<file path="src/rtl/spi_arb_pkg.sv">
// Shared types and constants for the SPI transaction arbiter.
// Holds the arbiter FSM state encoding, the per-requester SPI mode encoding
// and small helpers that decode which directions a mode uses.
package spi_arb_pkg;

  localparam int SPI_MODE_W = 2;

  typedef enum logic [1:0] {
    IDLE      = 2'd0,
    ARB       = 2'd1,
    WAIT_DONE = 2'd2,
    GAP       = 2'd3
  } arb_state_e;

  typedef enum logic [SPI_MODE_W-1:0] {
    SPI_MODE_NONE = 2'd0,
    SPI_MODE_TX   = 2'd1,
    SPI_MODE_RX   = 2'd2,
    SPI_MODE_FD   = 2'd3
  } spi_mode_e;

  // True when the mode needs the master's transmit side to finish.
  function automatic logic mode_has_tx(spi_mode_e m);
    return (m == SPI_MODE_TX) || (m == SPI_MODE_FD);
  endfunction

  // True when the mode needs the master's receive side to finish.
  function automatic logic mode_has_rx(spi_mode_e m);
    return (m == SPI_MODE_RX) || (m == SPI_MODE_FD);
  endfunction

endpackage

</file>
<file path="src/rtl/spi_rr_arbiter.sv">
// Combinational round-robin pick: the search starts at last_grant+1 and
// wraps modulo NUM_REQ; the first requesting index wins. Only loop
// variables are used as bit indices so every select is static.
module spi_rr_arbiter #(
  parameter int NUM_REQ = 4,
  parameter int IDX_W   = $clog2(NUM_REQ)
) (
  input  logic [NUM_REQ-1:0] req,
  input  logic [IDX_W-1:0]   last_grant,
  output logic [NUM_REQ-1:0] grant,
  output logic [IDX_W-1:0]   grant_idx
);

  logic found_s;

  // Scan offsets 1..NUM_REQ from the previous winner, first requester wins.
  always_comb begin
    grant     = '0;
    grant_idx = '0;
    found_s   = 1'b0;
    for (int k = 0; k < NUM_REQ; k++) begin
      for (int j = 0; j < NUM_REQ; j++) begin
        if (!found_s && req[j] && (j == ((int'(last_grant) + 1 + k) % NUM_REQ))) begin
          found_s   = 1'b1;
          grant[j]  = 1'b1;
          grant_idx = IDX_W'(j);
        end else begin
          found_s = found_s;
        end
      end
    end
  end

endmodule

</file>
<file path="src/rtl/spi_txn_arbiter.sv">
// Shares one SPI master between NUM_REQ requesters. A round-robin winner
// is accepted with a one-cycle req_ready pulse, its mode/data are held on
// spi_req/spi_din until the master reports the needed done strobes, then a
// one-cycle rsp_valid reports the result and a GAP of idle cycles follows.
// Optional build macro: SPI_ARB_TIMEOUT_EN adds a WAIT_DONE watchdog that
// aborts a transaction after TIMEOUT_CYCLES cycles with rsp_err set.
module spi_txn_arbiter
  import spi_arb_pkg::*;
#(
  parameter int NUM_REQ        = 4,
  parameter int SPI_TRF_BIT    = 8,
  parameter int GAP_CYCLES     = 10,
  parameter int TIMEOUT_CYCLES = 4096
) (
  input  logic                             clk,
  input  logic                             rst,
  input  logic [NUM_REQ-1:0]               req_valid,
  input  logic [SPI_MODE_W*NUM_REQ-1:0]    req_mode,
  input  logic [SPI_TRF_BIT*NUM_REQ-1:0]   req_data,
  output logic [NUM_REQ-1:0]               req_ready,
  output logic                             rsp_valid,
  output logic [$clog2(NUM_REQ)-1:0]       rsp_id,
  output logic [SPI_TRF_BIT-1:0]           rsp_data,
  output logic                             rsp_err,
  output logic [1:0]                       spi_req,
  output logic [SPI_TRF_BIT-1:0]           spi_din,
  input  logic [SPI_TRF_BIT-1:0]           spi_dout,
  input  logic                             spi_done_tx,
  input  logic                             spi_done_rx,
  input  logic                             spi_idle,
  output logic                             busy
);

  localparam int IDX_W = $clog2(NUM_REQ);

  // Reject configurations outside the supported range at elaboration.
  if (NUM_REQ < 2 || NUM_REQ > 8 || GAP_CYCLES < 0 || GAP_CYCLES > 255 ||
      TIMEOUT_CYCLES < 1) begin : g_bad_cfg
    $error("spi_txn_arbiter: parameter out of range");
  end

  arb_state_e              state_r;
  logic [IDX_W-1:0]        last_grant_r;
  spi_mode_e               mode_r;
  logic                    tx_flag_r;
  logic                    rx_flag_r;
  logic [SPI_TRF_BIT-1:0]  rx_data_r;
  logic [7:0]              gap_cnt_r;

  logic [NUM_REQ-1:0]      req_ready_r;
  logic                    rsp_valid_r;
  logic [IDX_W-1:0]        rsp_id_r;
  logic [SPI_TRF_BIT-1:0]  rsp_data_r;
  logic                    rsp_err_r;
  logic [1:0]              spi_req_r;
  logic [SPI_TRF_BIT-1:0]  spi_din_r;
  logic                    busy_r;

  logic [NUM_REQ-1:0]      grant_s;
  logic [IDX_W-1:0]        grant_idx_s;
  logic                    any_req_s;
  logic [SPI_MODE_W-1:0]   mode_bits_s;
  spi_mode_e               mode_sel_s;
  logic [SPI_TRF_BIT-1:0]  data_sel_s;
  logic                    tx_seen_s;
  logic                    rx_seen_s;
  logic                    txn_done_s;
  logic [SPI_TRF_BIT-1:0]  rx_val_s;
  logic                    gap_hit_s;

`ifdef SPI_ARB_TIMEOUT_EN
  localparam int WD_W = $clog2(TIMEOUT_CYCLES + 1);
  logic [WD_W-1:0]         wd_cnt_r;
`endif

  spi_rr_arbiter #(
    .NUM_REQ (NUM_REQ),
    .IDX_W   (IDX_W)
  ) u_rr (
    .req        (req_valid),
    .last_grant (last_grant_r),
    .grant      (grant_s),
    .grant_idx  (grant_idx_s)
  );

  // Mux the winner's mode and data out of the flat request buses.
  always_comb begin
    any_req_s   = |req_valid;
    mode_bits_s = '0;
    data_sel_s  = '0;
    for (int i = 0; i < NUM_REQ; i++) begin
      mode_bits_s = mode_bits_s | (req_mode[i*SPI_MODE_W +: SPI_MODE_W] & {SPI_MODE_W{grant_s[i]}});
      data_sel_s  = data_sel_s  | (req_data[i*SPI_TRF_BIT +: SPI_TRF_BIT] & {SPI_TRF_BIT{grant_s[i]}});
    end
    mode_sel_s = spi_mode_e'(mode_bits_s);
  end

  // Completion check: sticky flags or this cycle's strobes satisfy the mode.
  always_comb begin
    tx_seen_s  = tx_flag_r | spi_done_tx;
    rx_seen_s  = rx_flag_r | spi_done_rx;
    txn_done_s = (mode_r != SPI_MODE_NONE) &&
                 (!mode_has_tx(mode_r) || tx_seen_s) &&
                 (!mode_has_rx(mode_r) || rx_seen_s);
    if (spi_done_rx && !rx_flag_r) begin
      rx_val_s = spi_dout;
    end else begin
      rx_val_s = rx_data_r;
    end
    gap_hit_s = ({1'b0, gap_cnt_r} + 9'd1) >= 9'(GAP_CYCLES);
  end

  // Arbiter FSM with all outputs registered.
  always_ff @(posedge clk or negedge rst) begin
    if (!rst) begin
      state_r      <= IDLE;
      last_grant_r <= IDX_W'(NUM_REQ - 1);
      mode_r       <= SPI_MODE_NONE;
      tx_flag_r    <= 1'b0;
      rx_flag_r    <= 1'b0;
      rx_data_r    <= '0;
      gap_cnt_r    <= 8'd0;
      req_ready_r  <= '0;
      rsp_valid_r  <= 1'b0;
      rsp_id_r     <= '0;
      rsp_data_r   <= '0;
      rsp_err_r    <= 1'b0;
      spi_req_r    <= 2'd0;
      spi_din_r    <= '0;
      busy_r       <= 1'b0;
`ifdef SPI_ARB_TIMEOUT_EN
      wd_cnt_r     <= '0;
`endif
    end else begin
      req_ready_r <= '0;
      rsp_valid_r <= 1'b0;
      case (state_r)
        IDLE: begin
          if (any_req_s && spi_idle) begin
            state_r <= ARB;
            busy_r  <= 1'b1;
          end else begin
            busy_r  <= 1'b0;
          end
        end
        ARB: begin
          if (any_req_s) begin
            req_ready_r  <= grant_s;
            last_grant_r <= grant_idx_s;
            mode_r       <= mode_sel_s;
            tx_flag_r    <= 1'b0;
            rx_flag_r    <= 1'b0;
            gap_cnt_r    <= 8'd0;
`ifdef SPI_ARB_TIMEOUT_EN
            wd_cnt_r     <= '0;
`endif
            if (mode_sel_s == SPI_MODE_NONE) begin
              // Illegal mode: answer with an error without touching the master.
              rsp_valid_r <= 1'b1;
              rsp_id_r    <= grant_idx_s;
              rsp_data_r  <= '0;
              rsp_err_r   <= 1'b1;
              state_r     <= GAP;
            end else begin
              spi_req_r   <= mode_sel_s;
              spi_din_r   <= data_sel_s;
              state_r     <= WAIT_DONE;
            end
          end else begin
            state_r <= IDLE;
            busy_r  <= 1'b0;
          end
        end
        WAIT_DONE: begin
          if (txn_done_s) begin
            rsp_valid_r <= 1'b1;
            rsp_id_r    <= last_grant_r;
            rsp_err_r   <= 1'b0;
            rsp_data_r  <= mode_has_rx(mode_r) ? rx_val_s : '0;
            spi_req_r   <= 2'd0;
            tx_flag_r   <= 1'b0;
            rx_flag_r   <= 1'b0;
            gap_cnt_r   <= 8'd0;
            state_r     <= GAP;
          end
`ifdef SPI_ARB_TIMEOUT_EN
          else if (wd_cnt_r == WD_W'(TIMEOUT_CYCLES - 1)) begin
            // Master never finished: abort and report an error.
            rsp_valid_r <= 1'b1;
            rsp_id_r    <= last_grant_r;
            rsp_err_r   <= 1'b1;
            rsp_data_r  <= '0;
            spi_req_r   <= 2'd0;
            tx_flag_r   <= 1'b0;
            rx_flag_r   <= 1'b0;
            gap_cnt_r   <= 8'd0;
            wd_cnt_r    <= '0;
            state_r     <= GAP;
          end
`endif
          else begin
            if (spi_done_tx) begin
              tx_flag_r <= 1'b1;
            end
            if (spi_done_rx && !rx_flag_r) begin
              rx_flag_r <= 1'b1;
              rx_data_r <= spi_dout;
            end
`ifdef SPI_ARB_TIMEOUT_EN
            wd_cnt_r <= wd_cnt_r + 1'b1;
`endif
          end
        end
        GAP: begin
          if (gap_hit_s) begin
            if (spi_idle) begin
              state_r <= IDLE;
              busy_r  <= 1'b0;
            end else begin
              state_r <= GAP;
            end
          end else begin
            gap_cnt_r <= gap_cnt_r + 8'd1;
          end
        end
        default: begin
          state_r   <= IDLE;
          busy_r    <= 1'b0;
          spi_req_r <= 2'd0;
        end
      endcase
    end
  end

  assign req_ready = req_ready_r;
  assign rsp_valid = rsp_valid_r;
  assign rsp_id    = rsp_id_r;
  assign rsp_data  = rsp_data_r;
  assign rsp_err   = rsp_err_r;
  assign spi_req   = spi_req_r;
  assign spi_din   = spi_din_r;
  assign busy      = busy_r;

endmodule

</file>
<file path="config.mk">
export PLATFORM = ihp-sg13g2
export DESIGN_NAME = spi_txn_arbiter
export DESIGN_NICKNAME = d
export VERILOG_FILES = /design/src/rtl/spi_arb_pkg.sv /design/src/rtl/spi_rr_arbiter.sv /design/src/rtl/spi_txn_arbiter.sv
export SDC_FILE = /design/constraint.sdc
export NUM_CORES = 1
export LEC_CHECK = 0
export BUFFER_PORTS_ARGS = -buffer_cell sg13g2_buf_2
export CORE_MARGIN = 25
export CORE_UTILIZATION = 57
export DETAILED_ROUTE_END_ITERATION = 16
export PLACE_DENSITY_LB_ADDON = 0.25
export SYNTH_ARGS = -nofsm -noshare
export SYNTH_HDL_FRONTEND = slang
export SYNTH_SLANG_ARGS = --single-unit
</file>
<file path="constraint.sdc">
create_clock -name clk -period 2.9 [get_ports clk]
set_input_delay 0.145 -clock clk [delete_from_list [all_inputs] [get_ports clk]]
set_output_delay 0.145 -clock clk [all_outputs]
set_load 0.01 [all_outputs]
</file>
# == Word level (Yosys, flattened, before mapping) ==
# Cells that the tools add are included.
# W data, S select, Z words.
# classes
add_sub_neg,6
magnitude_cmp,1
n_eq_ne,29
n_mux,92
bitwise_logic,22
n_reduce_logical,82
# op_table
op,count
$logic_not A32 Y1,4
$add A32 B3 Y32 const B,2
$mux W8,8
$mux W2,25
$mux W1,47
$logic_and A1 B1 Y1,35
$add A32 B2 Y32 const B,1
$and A8 B8 Y8,4
$eq A3 B3 Y1 const A,8
$or A8 B8 Y8,3
$pmux W8 S3,1
$logic_not A1 Y1,18
$ne A2 B2 Y1 const B,9
$pmux W8 S2,1
$reduce_and A4 Y1,4
$eq A2 B3 Y1 const A,4
$reduce_and A3 Y1,4
$add A8 B1 Y9 const B,1
$ge A9 B4 Y1 const B,1
$add A8 B1 Y8 const B,1
$and A2 B2 Y2,4
$eq A2 B2 Y1 const B,4
$mux W4,2
$pmux W1 S2,4
other kinds (18),37
# word_totals
register_bits,51
in_bits,57
out_inout_bits,27
word_cells,247

# == Longest topological paths before layout ==
# Gate-level depths: netlist (run 1).
# depth
word_depth,72
mapped_depth,9
depth_no_buf,6

# == Modules after synthesis ==
# Synthesis (run 1) repeated with hierarchy kept, for this count alone.
# hier_totals
hier_cells,270
area_unflattened_um2,4801.8
# modules_own_cells
mod,n_inst,cells_each,area_per_inst_um2,seq_area_each_um2
spi_txn_arbiter,1,240,4489.7,2498.4
spi_rr_arbiter,1,30,312.1,0.0

# == Least setup slack after synthesis (run 1) ==
# Ideal clock, no wire load.
# synth_path
kind,reg2reg
start,register last_grant_r[1]
end,"register spi_din_r[0], in the netlist spi_din[0]"
setup_time_ps,122
arrival_time_ps,1160
required_time_ps,2778
slack_ps,1618
path_stages_with_launch,8
n_path_buf,1
synth_period_minus_slack_ps,1282
path_cell_list,dfrbpq_1 > a21o_1 > a221oi_1 > buf_4 > a22oi_1 > nand4_1 > nand2_2 > mux2_1
# synth_via
elab_chain_cells,71
word_cells_on_any_way,121
cone_classes,add/sub: 4; eq/ne: 12; mux: 30; bitwise: 19; reduce/logical: 56
# synth_rtl
element,line_no,rtl
start: declaration,spi_txn_arbiter.sv:43,logic [IDX_W-1:0] last_grant_r;
start signal: assignment,spi_txn_arbiter.sv:117,last_grant_r <= IDX_W'(NUM_REQ - 1);
start signal: assignment,spi_txn_arbiter.sv:149,last_grant_r <= grant_idx_s;
$add A2 B1 Y3 *,spi_rr_arbiter.sv:23,if (!found_s && req[j] && (j == ((int'(last_grant) + 1 + k) % NUM_REQ))) begin
$reduce_or A2 Y1 (no source line),--,
$and A1 B1 Y1 (no source line),--,
$logic_not A32 Y1,spi_rr_arbiter.sv:23,
$logic_and A1 B1 Y1,spi_rr_arbiter.sv:23,
$mux W1,spi_rr_arbiter.sv:23,
$logic_not A1 Y1,spi_rr_arbiter.sv:23,
$logic_and A1 B1 Y1 (2 in a row),spi_rr_arbiter.sv:23,
[... 53 more ...],--,
$logic_not A1 Y1,spi_rr_arbiter.sv:23,
$logic_and A1 B1 Y1 (2 in a row),spi_rr_arbiter.sv:23,
$mux W1,spi_rr_arbiter.sv:23,
$and A2 B2 Y2,spi_txn_arbiter.sv:92,mode_bits_s = mode_bits_s | (req_mode[i*SPI_MODE_W +: SPI_MODE_W] & {SPI_MODE_W{grant_s[i]}});
$or A2 B2 Y2,spi_txn_arbiter.sv:92,
$logic_not A2 Y1,spi_txn_arbiter.sv:157,if (mode_sel_s == SPI_MODE_NONE) begin
$not A1 Y1 (no source line),--,
$reduce_and A3 Y1 (no source line),--,
end signal: assignment,spi_txn_arbiter.sv:166,spi_din_r <= data_sel_s;
end: declaration,spi_txn_arbiter.sv:56,logic [SPI_TRF_BIT-1:0] spi_din_r;
# Mark *: on every way between the ends. The rest lies on a longest branch, timed or not.
# A chain may end at the register's enable or synchronous reset.

# == Worst setup path after layout (run 1) ==
# layout_path
start,register last_grant_r[0]
end,"register rsp_data_r[6], in the netlist rsp_data[6]"
# layout_via
elab_chain_cells,71
word_cells_on_any_way,114
cone_classes,add/sub: 4; eq/ne: 13; mux: 30; bitwise: 11; reduce/logical: 56
# layout_rtl
element,line_no,rtl
$add A2 B1 Y3 *,spi_rr_arbiter.sv:23,
$reduce_or A2 Y1 (no source line),--,
$and A1 B1 Y1 (no source line),--,
$logic_not A32 Y1,spi_rr_arbiter.sv:23,
$logic_and A1 B1 Y1,spi_rr_arbiter.sv:23,
$mux W1,spi_rr_arbiter.sv:23,
$logic_not A1 Y1,spi_rr_arbiter.sv:23,
$logic_and A1 B1 Y1 (2 in a row),spi_rr_arbiter.sv:23,
[... 53 more ...],--,
$logic_not A1 Y1,spi_rr_arbiter.sv:23,
$logic_and A1 B1 Y1 (2 in a row),spi_rr_arbiter.sv:23,
$mux W1,spi_rr_arbiter.sv:23,
$and A2 B2 Y2,spi_txn_arbiter.sv:92,
$or A2 B2 Y2 *,spi_txn_arbiter.sv:92,
$logic_not A2 Y1 *,spi_txn_arbiter.sv:157,
$ne A2 B2 Y1 (no source line) *,--,
$reduce_and A4 Y1 (no source line) *,--,
end signal: assignment,spi_txn_arbiter.sv:179,rsp_data_r <= mode_has_rx(mode_r) ? rx_val_s : '0;
end: declaration,spi_txn_arbiter.sv:53,logic [SPI_TRF_BIT-1:0] rsp_data_r;
# Marked as above.

==> results of run 1 <==
[power groups by stage]
stage                     clock (mW)  combinational, mW  sequential, mW
after floorplan                    0              0.544            1.43
after global placement             0              0.774            1.42
final                          0.262              0.795            1.42
after global routing           0.298              0.887            1.44
after detailed placement           0              0.795            1.43
after CTS                      0.270              0.798            1.42
[layer usage]
metal	global-route usage, %	vias to the layer above	wire, um
Metal2	19.3	988	5780
Metal4	0.0232	0	260
Metal1	-	1194	-
Metal5	0	-	0
Metal3	10.6	45	4180
[worst min-delay path by stage]
stage,depth (start not counted),end,startpoint
finish,3,tx_flag_r$_DFFE_PN0P_,spi_done_tx
global route,2,rx_data_r[4]$_DFFE_PN0P_,spi_dout[4]
CTS,3,rx_flag_r$_DFFE_PN0P_,spi_done_rx
detailed placement,1,gap_cnt_r[6]$_DFFE_PN0P_,gap_cnt_r[6]$_DFFE_PN0P_
global placement,1,gap_cnt_r[6]$_DFFE_PN0P_,gap_cnt_r[6]$_DFFE_PN0P_
floorplan,0,busy$_DFFE_PN0P_,rst
[sequential cells by signal, summed over array words and instances, names as in the netlist]
name / cells
tx_flag_r: 1
state_r: 2
rsp_data: 8
gap_cnt_r: 8
rsp_id: 2
rsp_err: 1
spi_din: 8
req_ready: 4
mode_r: 2
rx_flag_r: 1
spi_req: 2
last_grant_r: 2
busy: 1
rsp_valid: 1
rx_data_r: 8
[cell usage after synthesis (5+ instances only)]
cell type  instances
and2_1            12
nand3_1            5
o21ai_1           24
a21o_1             7
inv_1             16
dfrbpq_1          51
or2_1              5
a21oi_1           18
mux2_1            26
nand2b_1           5
nand2_1           29
nor2_1            11
a22oi_1           20
[placed cells by master, fill, tap and decap left out, types with 3 or more instances in the layout]
cell type	count
mux2_1	26
buf_4	9
nand2b_1	5
a22oi_1	20
o21ai_1	24
nor2b_1	4
inv_1	21
a21o_1	7
nand3_1	5
or2_1	5
buf_2	83
buf_1	18
nand2_1	29
dfrbpq_1	51
and2_1	12
nor2_1	11
a21oi_1	18
nor3_1	3
nand3b_1	4
[worst register-to-register path: stages (launching register included)]
cell and delay (ps):
dfrbpq_1 240, buf_1 170, nand2b_1 120, a21oi_1 90, nor4_2 200, nand4_1 290, a21oi_2 200, buf_1 200
o21ai_1 90
[area by class of cell]
class,instances,share of cell area (%)
multi-input combinational,190,36.1
clock inverter,5,0.478
clock buffer,9,2.29
inverter,18,1.78
timing repair buffer,101,15.5
sequential,51,43.9
[metrics by stage]
stage	setup slack (ps)	std cells	cell area, um2
global placement	1330	360	5540
finish	1180	374	5700
CTS	1220	374	5700
floorplan	1620	270	4820
detailed placement	1240	360	5540
global route	1020	374	5700
[kinds of logic after synthesis]
family                    after synthesis  synth area share, %
muxes                                  26                 9.79
AOI/OAI and AO/OA                      72                 15.2
buffers and inverters                  29                 5.46
and+or+nand+nor                        91                 17.4
xor gates and xnor gates                1                0.301
DFF                                    51                 51.9
==> flow_metrics.py, run 1 <==
metrics = {
    "grt": {
        "grt_max_degree": 9,
        "grt_use_total_pct": 7.24,
        "grt_pass1_vias": 2359,
        "grt_pass1_wl_um": 15800,
        "antenna_found_initial": 0,
        "grt_overflow_total": 0,
    },
    "routing": {
        "final_antenna_net_count": 0,
        "viasPerCell": 5.95,
        "num_vias": 2227,
        "first_pass_iters": 4,
        "drc": 0,
        "wl_um": 10200,
        "post_drt_wl_per_cell_um": 27.3,
        "drt_iter0_markers": 177,
    },
    "worst_setup_path": {
        "path_cells": "buf_1, nand2b_1, a21oi_1, nor4_2, nand4_1, a21oi_2, buf_1, o21ai_1",
        "reg2regPathDepth": 8,
        "path_common_cell": "buf_1",
        "cp.arrival_ps": 1830,
        "slowest_stage": "nand4_1",
        "r2r_start": "last_grant_r[0]$_DFFE_PN1P_",
        "endpoint": "rsp_data[6]$_DFFE_PN0P_",
        "path_max_fanout": 8,
        "worstPathRequired_ps": 3010,
        "cp_slowest_stage_delay_ps": 290,
        "crit_buf_inv": 2,
        "cp-startpoint": "last_grant_r[0]$_DFFE_PN1P_",
        "start_kind": "flip-flop",
        "cp_top_family": "simple AND/OR/NAND/NOR gates",
        "r2r-end": "rsp_data[6]$_DFFE_PN0P_",
        "endpoint_kind": "flip-flop",
        "worst-path-stages": 8,
        "r2r_setup_slack_ps": 1180,
        "worstSetupPathType": "flip-flop to flip-flop",
    },
    "clock_tree": {
        "htree_levels": 3,
        "numCtsBuffers": 9,
        "cts_tree": "built",
        "cts_resized": 0,
        "clock-root-buffer": "buf_4",
        "cts_buffer_depth": 2,
        "clkTransAtPathRegs_ps": 50,
        "cts.sinks": 51,
        "post_cts.repair.setup_buffers": 0,
        "holdBufCountCts": 0,
        "clk_latency_ps": 230,
    },
    "yosys": {
        "ys_ff_latch": 51,
        "syn_nets": 327,
        "synth.top_cell.area_share_pct": 51.9,
        "post_synth_num_cell_types": 33,
        "synth_warnings": 1,
        "synth_cells": 270,
        "syn_area_per_cell_um2": 17.8,
        "syn_area_um2": 4820,
        "yosys.area.top_type": "dfrbpq_1",
        "synth_area_leaders": "dfrbpq_1 52%, mux2_1 9.8%, o21ai_1 4.5%",
        "synth_seq_area_share_pct": 51.9,
        "synth_ff_type": "dfrbpq_1",
    },
    "floorplan": {
        "io_pins": 84,
        "die_x_um": 142,
        "rows": 23,
        "initial_core_util_pct": 60.8,
        "die-area_um2": 20100,
        "core_area_um2": 7930,
        "die_h_um": 142,
        "nWellTaps": 0,
    },
    "min_path": {
        "hold_class": "primary input to flip-flop",
    },
    "sta": {
        "drv_fanout": 0,
        "slew_violations": 0,
        "fmax_mhz": 583,
        "finalHoldViolCount": 0,
        "period_share_pct": 59.2,
        "rsz0062_at_grt": "no",
        "worst_slew_pin_slew_ps": 445,
        "fin_crit_ps": 1720,
        "hold_ws_ps": 106,
        "relSlewSlack_pct": 82.2,
        "setup_violations": 0,
        "clock_skew_ps": 6.16,
        "tns_ps": 0,
    },
    "power_and_ir_drop": {
        "swShare_pct": 26.9,
        "power_mw": 2.47,
        "p_seq_share_pct": 57.2,
        "combinationalPowerShare_pct": 32.2,
        "p_per_area_nw_per_um2": 434,
        "switching_power_mw": 0.665,
        "total_leakage_power_nw": 171,
        "peakVddDrop_mv": 3.01,
        "internal_power_mw": 1.81,
        "p_clk_share_pct": 10.6,
    },
    "status": {
        "status": "finished clean",
    },
    "cells_and_area": {
        "seq_area_um2": 2500,
        "multiInputGateArea_um2": 2060,
        "drive_above_1_share_pct": 27.5,
        "diodes": 0,
        "post-route-util_pct": 71.9,
        "fillers": 390,
        "area_delta_synth_final_pct": 18.3,
        "nNetsFinal": 428,
    },
    "place": {
        "hpwl_um": 8400,
        "port_buffers": 83,
        "gp_congestion": 0.536,
    },
    "run": {
        "maxCapViolations": 0,
    },
}
Note: power is estimated with default switching activity, not from simulation.
==> inputs of run 2 (changes only) <==
--- a/config.mk
+++ b/config.mk
@@ -7,7 +7,7 @@
 export LEC_CHECK = 0
 export BUFFER_PORTS_ARGS = -buffer_cell sg13g2_buf_2
 export CORE_MARGIN = 25
-export CORE_UTILIZATION = 57
+export CORE_UTILIZATION = 53
 export DETAILED_ROUTE_END_ITERATION = 16
 export PLACE_DENSITY_LB_ADDON = 0.25
 export SYNTH_ARGS = -nofsm -noshare
==> constraint.sdc (replaced) <==
create_clock -name clk -period 1.75 [get_ports clk]
set_input_delay 0.0875 -clock clk [delete_from_list [all_inputs] [get_ports clk]]
set_output_delay 0.0875 -clock clk [all_outputs]
set_load 0.01 [all_outputs]
==> flow_metrics.py, run 2 (synthesized netlist as in run 1, its figures left out) <==
metrics = {
    "status": {
        "status": "finished clean",
    },
    "cells_and_area": {
        "final_cell_mix": "83 x buf_2, 51 x dfrbpq_1, 29 x nand2_1",
        "fin_cells": 377,
        "final_common_cell": "buf_2",
        "area_delta_synth_final_pct": 18.9,
        "post-route-util_pct": 66.8,
        "fillers": 402,
        "nNetsFinal": 431,
        "multiInputGateArea_um2": 2060,
        "drive_above_1_share_pct": 27.6,
        "diodes": 0,
        "seq_area_um2": 2500,
    },
    "sta": {
        "relSlewSlack_pct": 84.5,
        "fmax_mhz": 619,
        "drv_fanout": 0,
        "finalHoldViolCount": 0,
        "period_share_pct": 92.4,
        "tns_ps": 0,
        "hold_ws_ps": 44.9,
        "setup_violations": 0,
        "worst_slew_pin_slew_ps": 389,
        "setup_slack_ps": 134,
        "rsz0062_at_grt": "no",
        "fin_crit_ps": 1620,
        "clock_skew_ps": 7.20,
        "slew_violations": 0,
    },
    "run": {
        "maxCapViolations": 0,
    },
    "clock_tree": {
        "post_cts.repair.setup_buffers": 0,
        "numCtsBuffers": 9,
        "clkTransAtPathRegs_ps": 50,
        "clock-root-buffer": "buf_4",
        "cts_buffer_depth": 2,
        "cts_tree": "built",
        "cts_resized": 0,
        "holdBufCountCts": 0,
        "cts.sinks": 51,
        "htree_levels": 3,
        "clk_latency_ps": 230,
    },
    "worst_setup_path": {
        "path_common_cell": "o21ai_1",
        "reg2regPathDepth": 7,
        "path_max_fanout": 8,
        "worstPathRequired_ps": 1860,
        "worstSetupPathType": "flip-flop to flip-flop",
        "cp_top_family": "simple AND/OR/NAND/NOR gates",
        "cp.arrival_ps": 1730,
        "start_kind": "flip-flop",
        "r2r-end": "rsp_data[4]$_DFFE_PN0P_",
        "crit_buf_inv": 1,
        "slowest_stage": "nand4_1",
        "r2r_setup_slack_ps": 130,
        "endpoint_kind": "flip-flop",
        "cp_slowest_stage_delay_ps": 290,
        "r2r_start": "last_grant_r[1]$_DFFE_PN1P_",
        "path_cells": "o21ai_1, and4_2, nor4_2, nand4_1, a21oi_2, buf_1, o21ai_1",
    },
    "min_path": {
        "hold_class": "primary input to flip-flop",
        "hold_end": "tx_flag_r$_DFFE_PN0P_",
        "hold_depth": 3,
        "hp-start": "spi_done_tx",
    },
    "power_and_ir_drop": {
        "peakVddDrop_mv": 4.59,
        "combinationalPowerShare_pct": 31.9,
        "p_per_area_nw_per_um2": 717,
        "p_seq_share_pct": 57.3,
        "switching_power_mw": 1.10,
        "internal_power_mw": 3.00,
        "total_leakage_power_nw": 216,
        "p_clk_share_pct": 10.8,
        "swShare_pct": 26.9,
    },
    "floorplan": {
        "die-area_um2": 21100,
        "initial_core_util_pct": 56.2,
        "core_area_um2": 8580,
        "die_x_um": 145,
        "nWellTaps": 0,
        "die_h_um": 145,
        "io_pins": 84,
        "rows": 24,
    },
    "routing": {
        "num_vias": 2237,
        "wl_um": 10200,
        "post_drt_wl_per_cell_um": 27.0,
        "drt_iter0_markers": 135,
        "final_antenna_net_count": 0,
        "first_pass_iters": 4,
        "viasPerCell": 5.93,
        "drc": 0,
    },
    "place": {
        "post-place-cells": 363,
        "gp_congestion": 0.579,
        "hpwl_um": 8350,
        "port_buffers": 83,
        "dp_slack_ps": 154,
    },
    "grt": {
        "antenna_found_initial": 0,
        "grt_max_degree": 9,
        "grt_use_total_pct": 6.55,
        "grt_pass1_vias": 2350,
        "grt_overflow_total": 0,
        "grt_pass1_wl_um": 15700,
    },
}
-- run 2: cell types whose count changed in the layout (fill, tap and decap cells not counted) --
| cell | before | now |
|---|---|---|
| buf_1 | 18 | 20 |
| buf_4 | 9 | 10 |
-- run 2: metrics by stage --
step	instance area [um2]	total power, mW
after CTS	5730	4.13
after detailed placement	5570	3.69
final	5730	4.10
after global routing	5730	4.34
after floorplan	4820	3.27
after global placement	5570	3.64
-- run 2: tightest hold or removal path, stage by stage --
cell,delay [ps]
buf_2,60
a21oi_1,60
nor2b_1,30
-- run 2: metal layers --
| layer | vias up | GRT usage (%) | routed length, um |
|---|---|---|---|
| Metal5 | - | 0 | 0 |
| Metal4 | 0 | 0.277 | 214 |
| Metal3 | 37 | 11.0 | 4840 |
| Metal2 | 998 | 15.4 | 5130 |
| Metal1 | 1202 | - | - |
-- run 2: layout make-up --
type,instances,share of cell area [%]
multi-input cells,190,35.9
repair buffers,104,15.9
inverters,18,1.77
flip-flops and latches,51,43.6
clock inverters,5,0.475
clock buffers,9,2.28
-- run 2: worst max path at each step --
stage / cells after the start / endpoint / from / slack (ps)
global route: 7 / rsp_data[6]$_DFFE_PN0P_ / last_grant_r[1]$_DFFE_PN1P_ / 20
CTS: 7 / rsp_data[4]$_DFFE_PN0P_ / last_grant_r[1]$_DFFE_PN1P_ / 140
floorplan: 7 / spi_din[0]$_DFFE_PN0P_ / last_grant_r[1]$_DFFE_PN1P_ / 470
detailed placement: 9 / rsp_data[6]$_DFFE_PN0P_ / req_valid[2] / 150
global placement: 7 / rsp_data[5]$_DFFE_PN0P_ / last_grant_r[1]$_DFFE_PN1P_ / 290
finish: 7 / rsp_data[4]$_DFFE_PN0P_ / last_grant_r[1]$_DFFE_PN1P_ / 130
-- run 2: power groups by stage --
stage / registers [mW] / logic, mW / clock network, mW
after global placement: 2.36 / 1.28 / 0
after floorplan: 2.37 / 0.901 / 0
final: 2.35 / 1.31 / 0.444
after global routing: 2.39 / 1.45 / 0.500
after detailed placement: 2.37 / 1.32 / 0
after CTS: 2.35 / 1.32 / 0.457
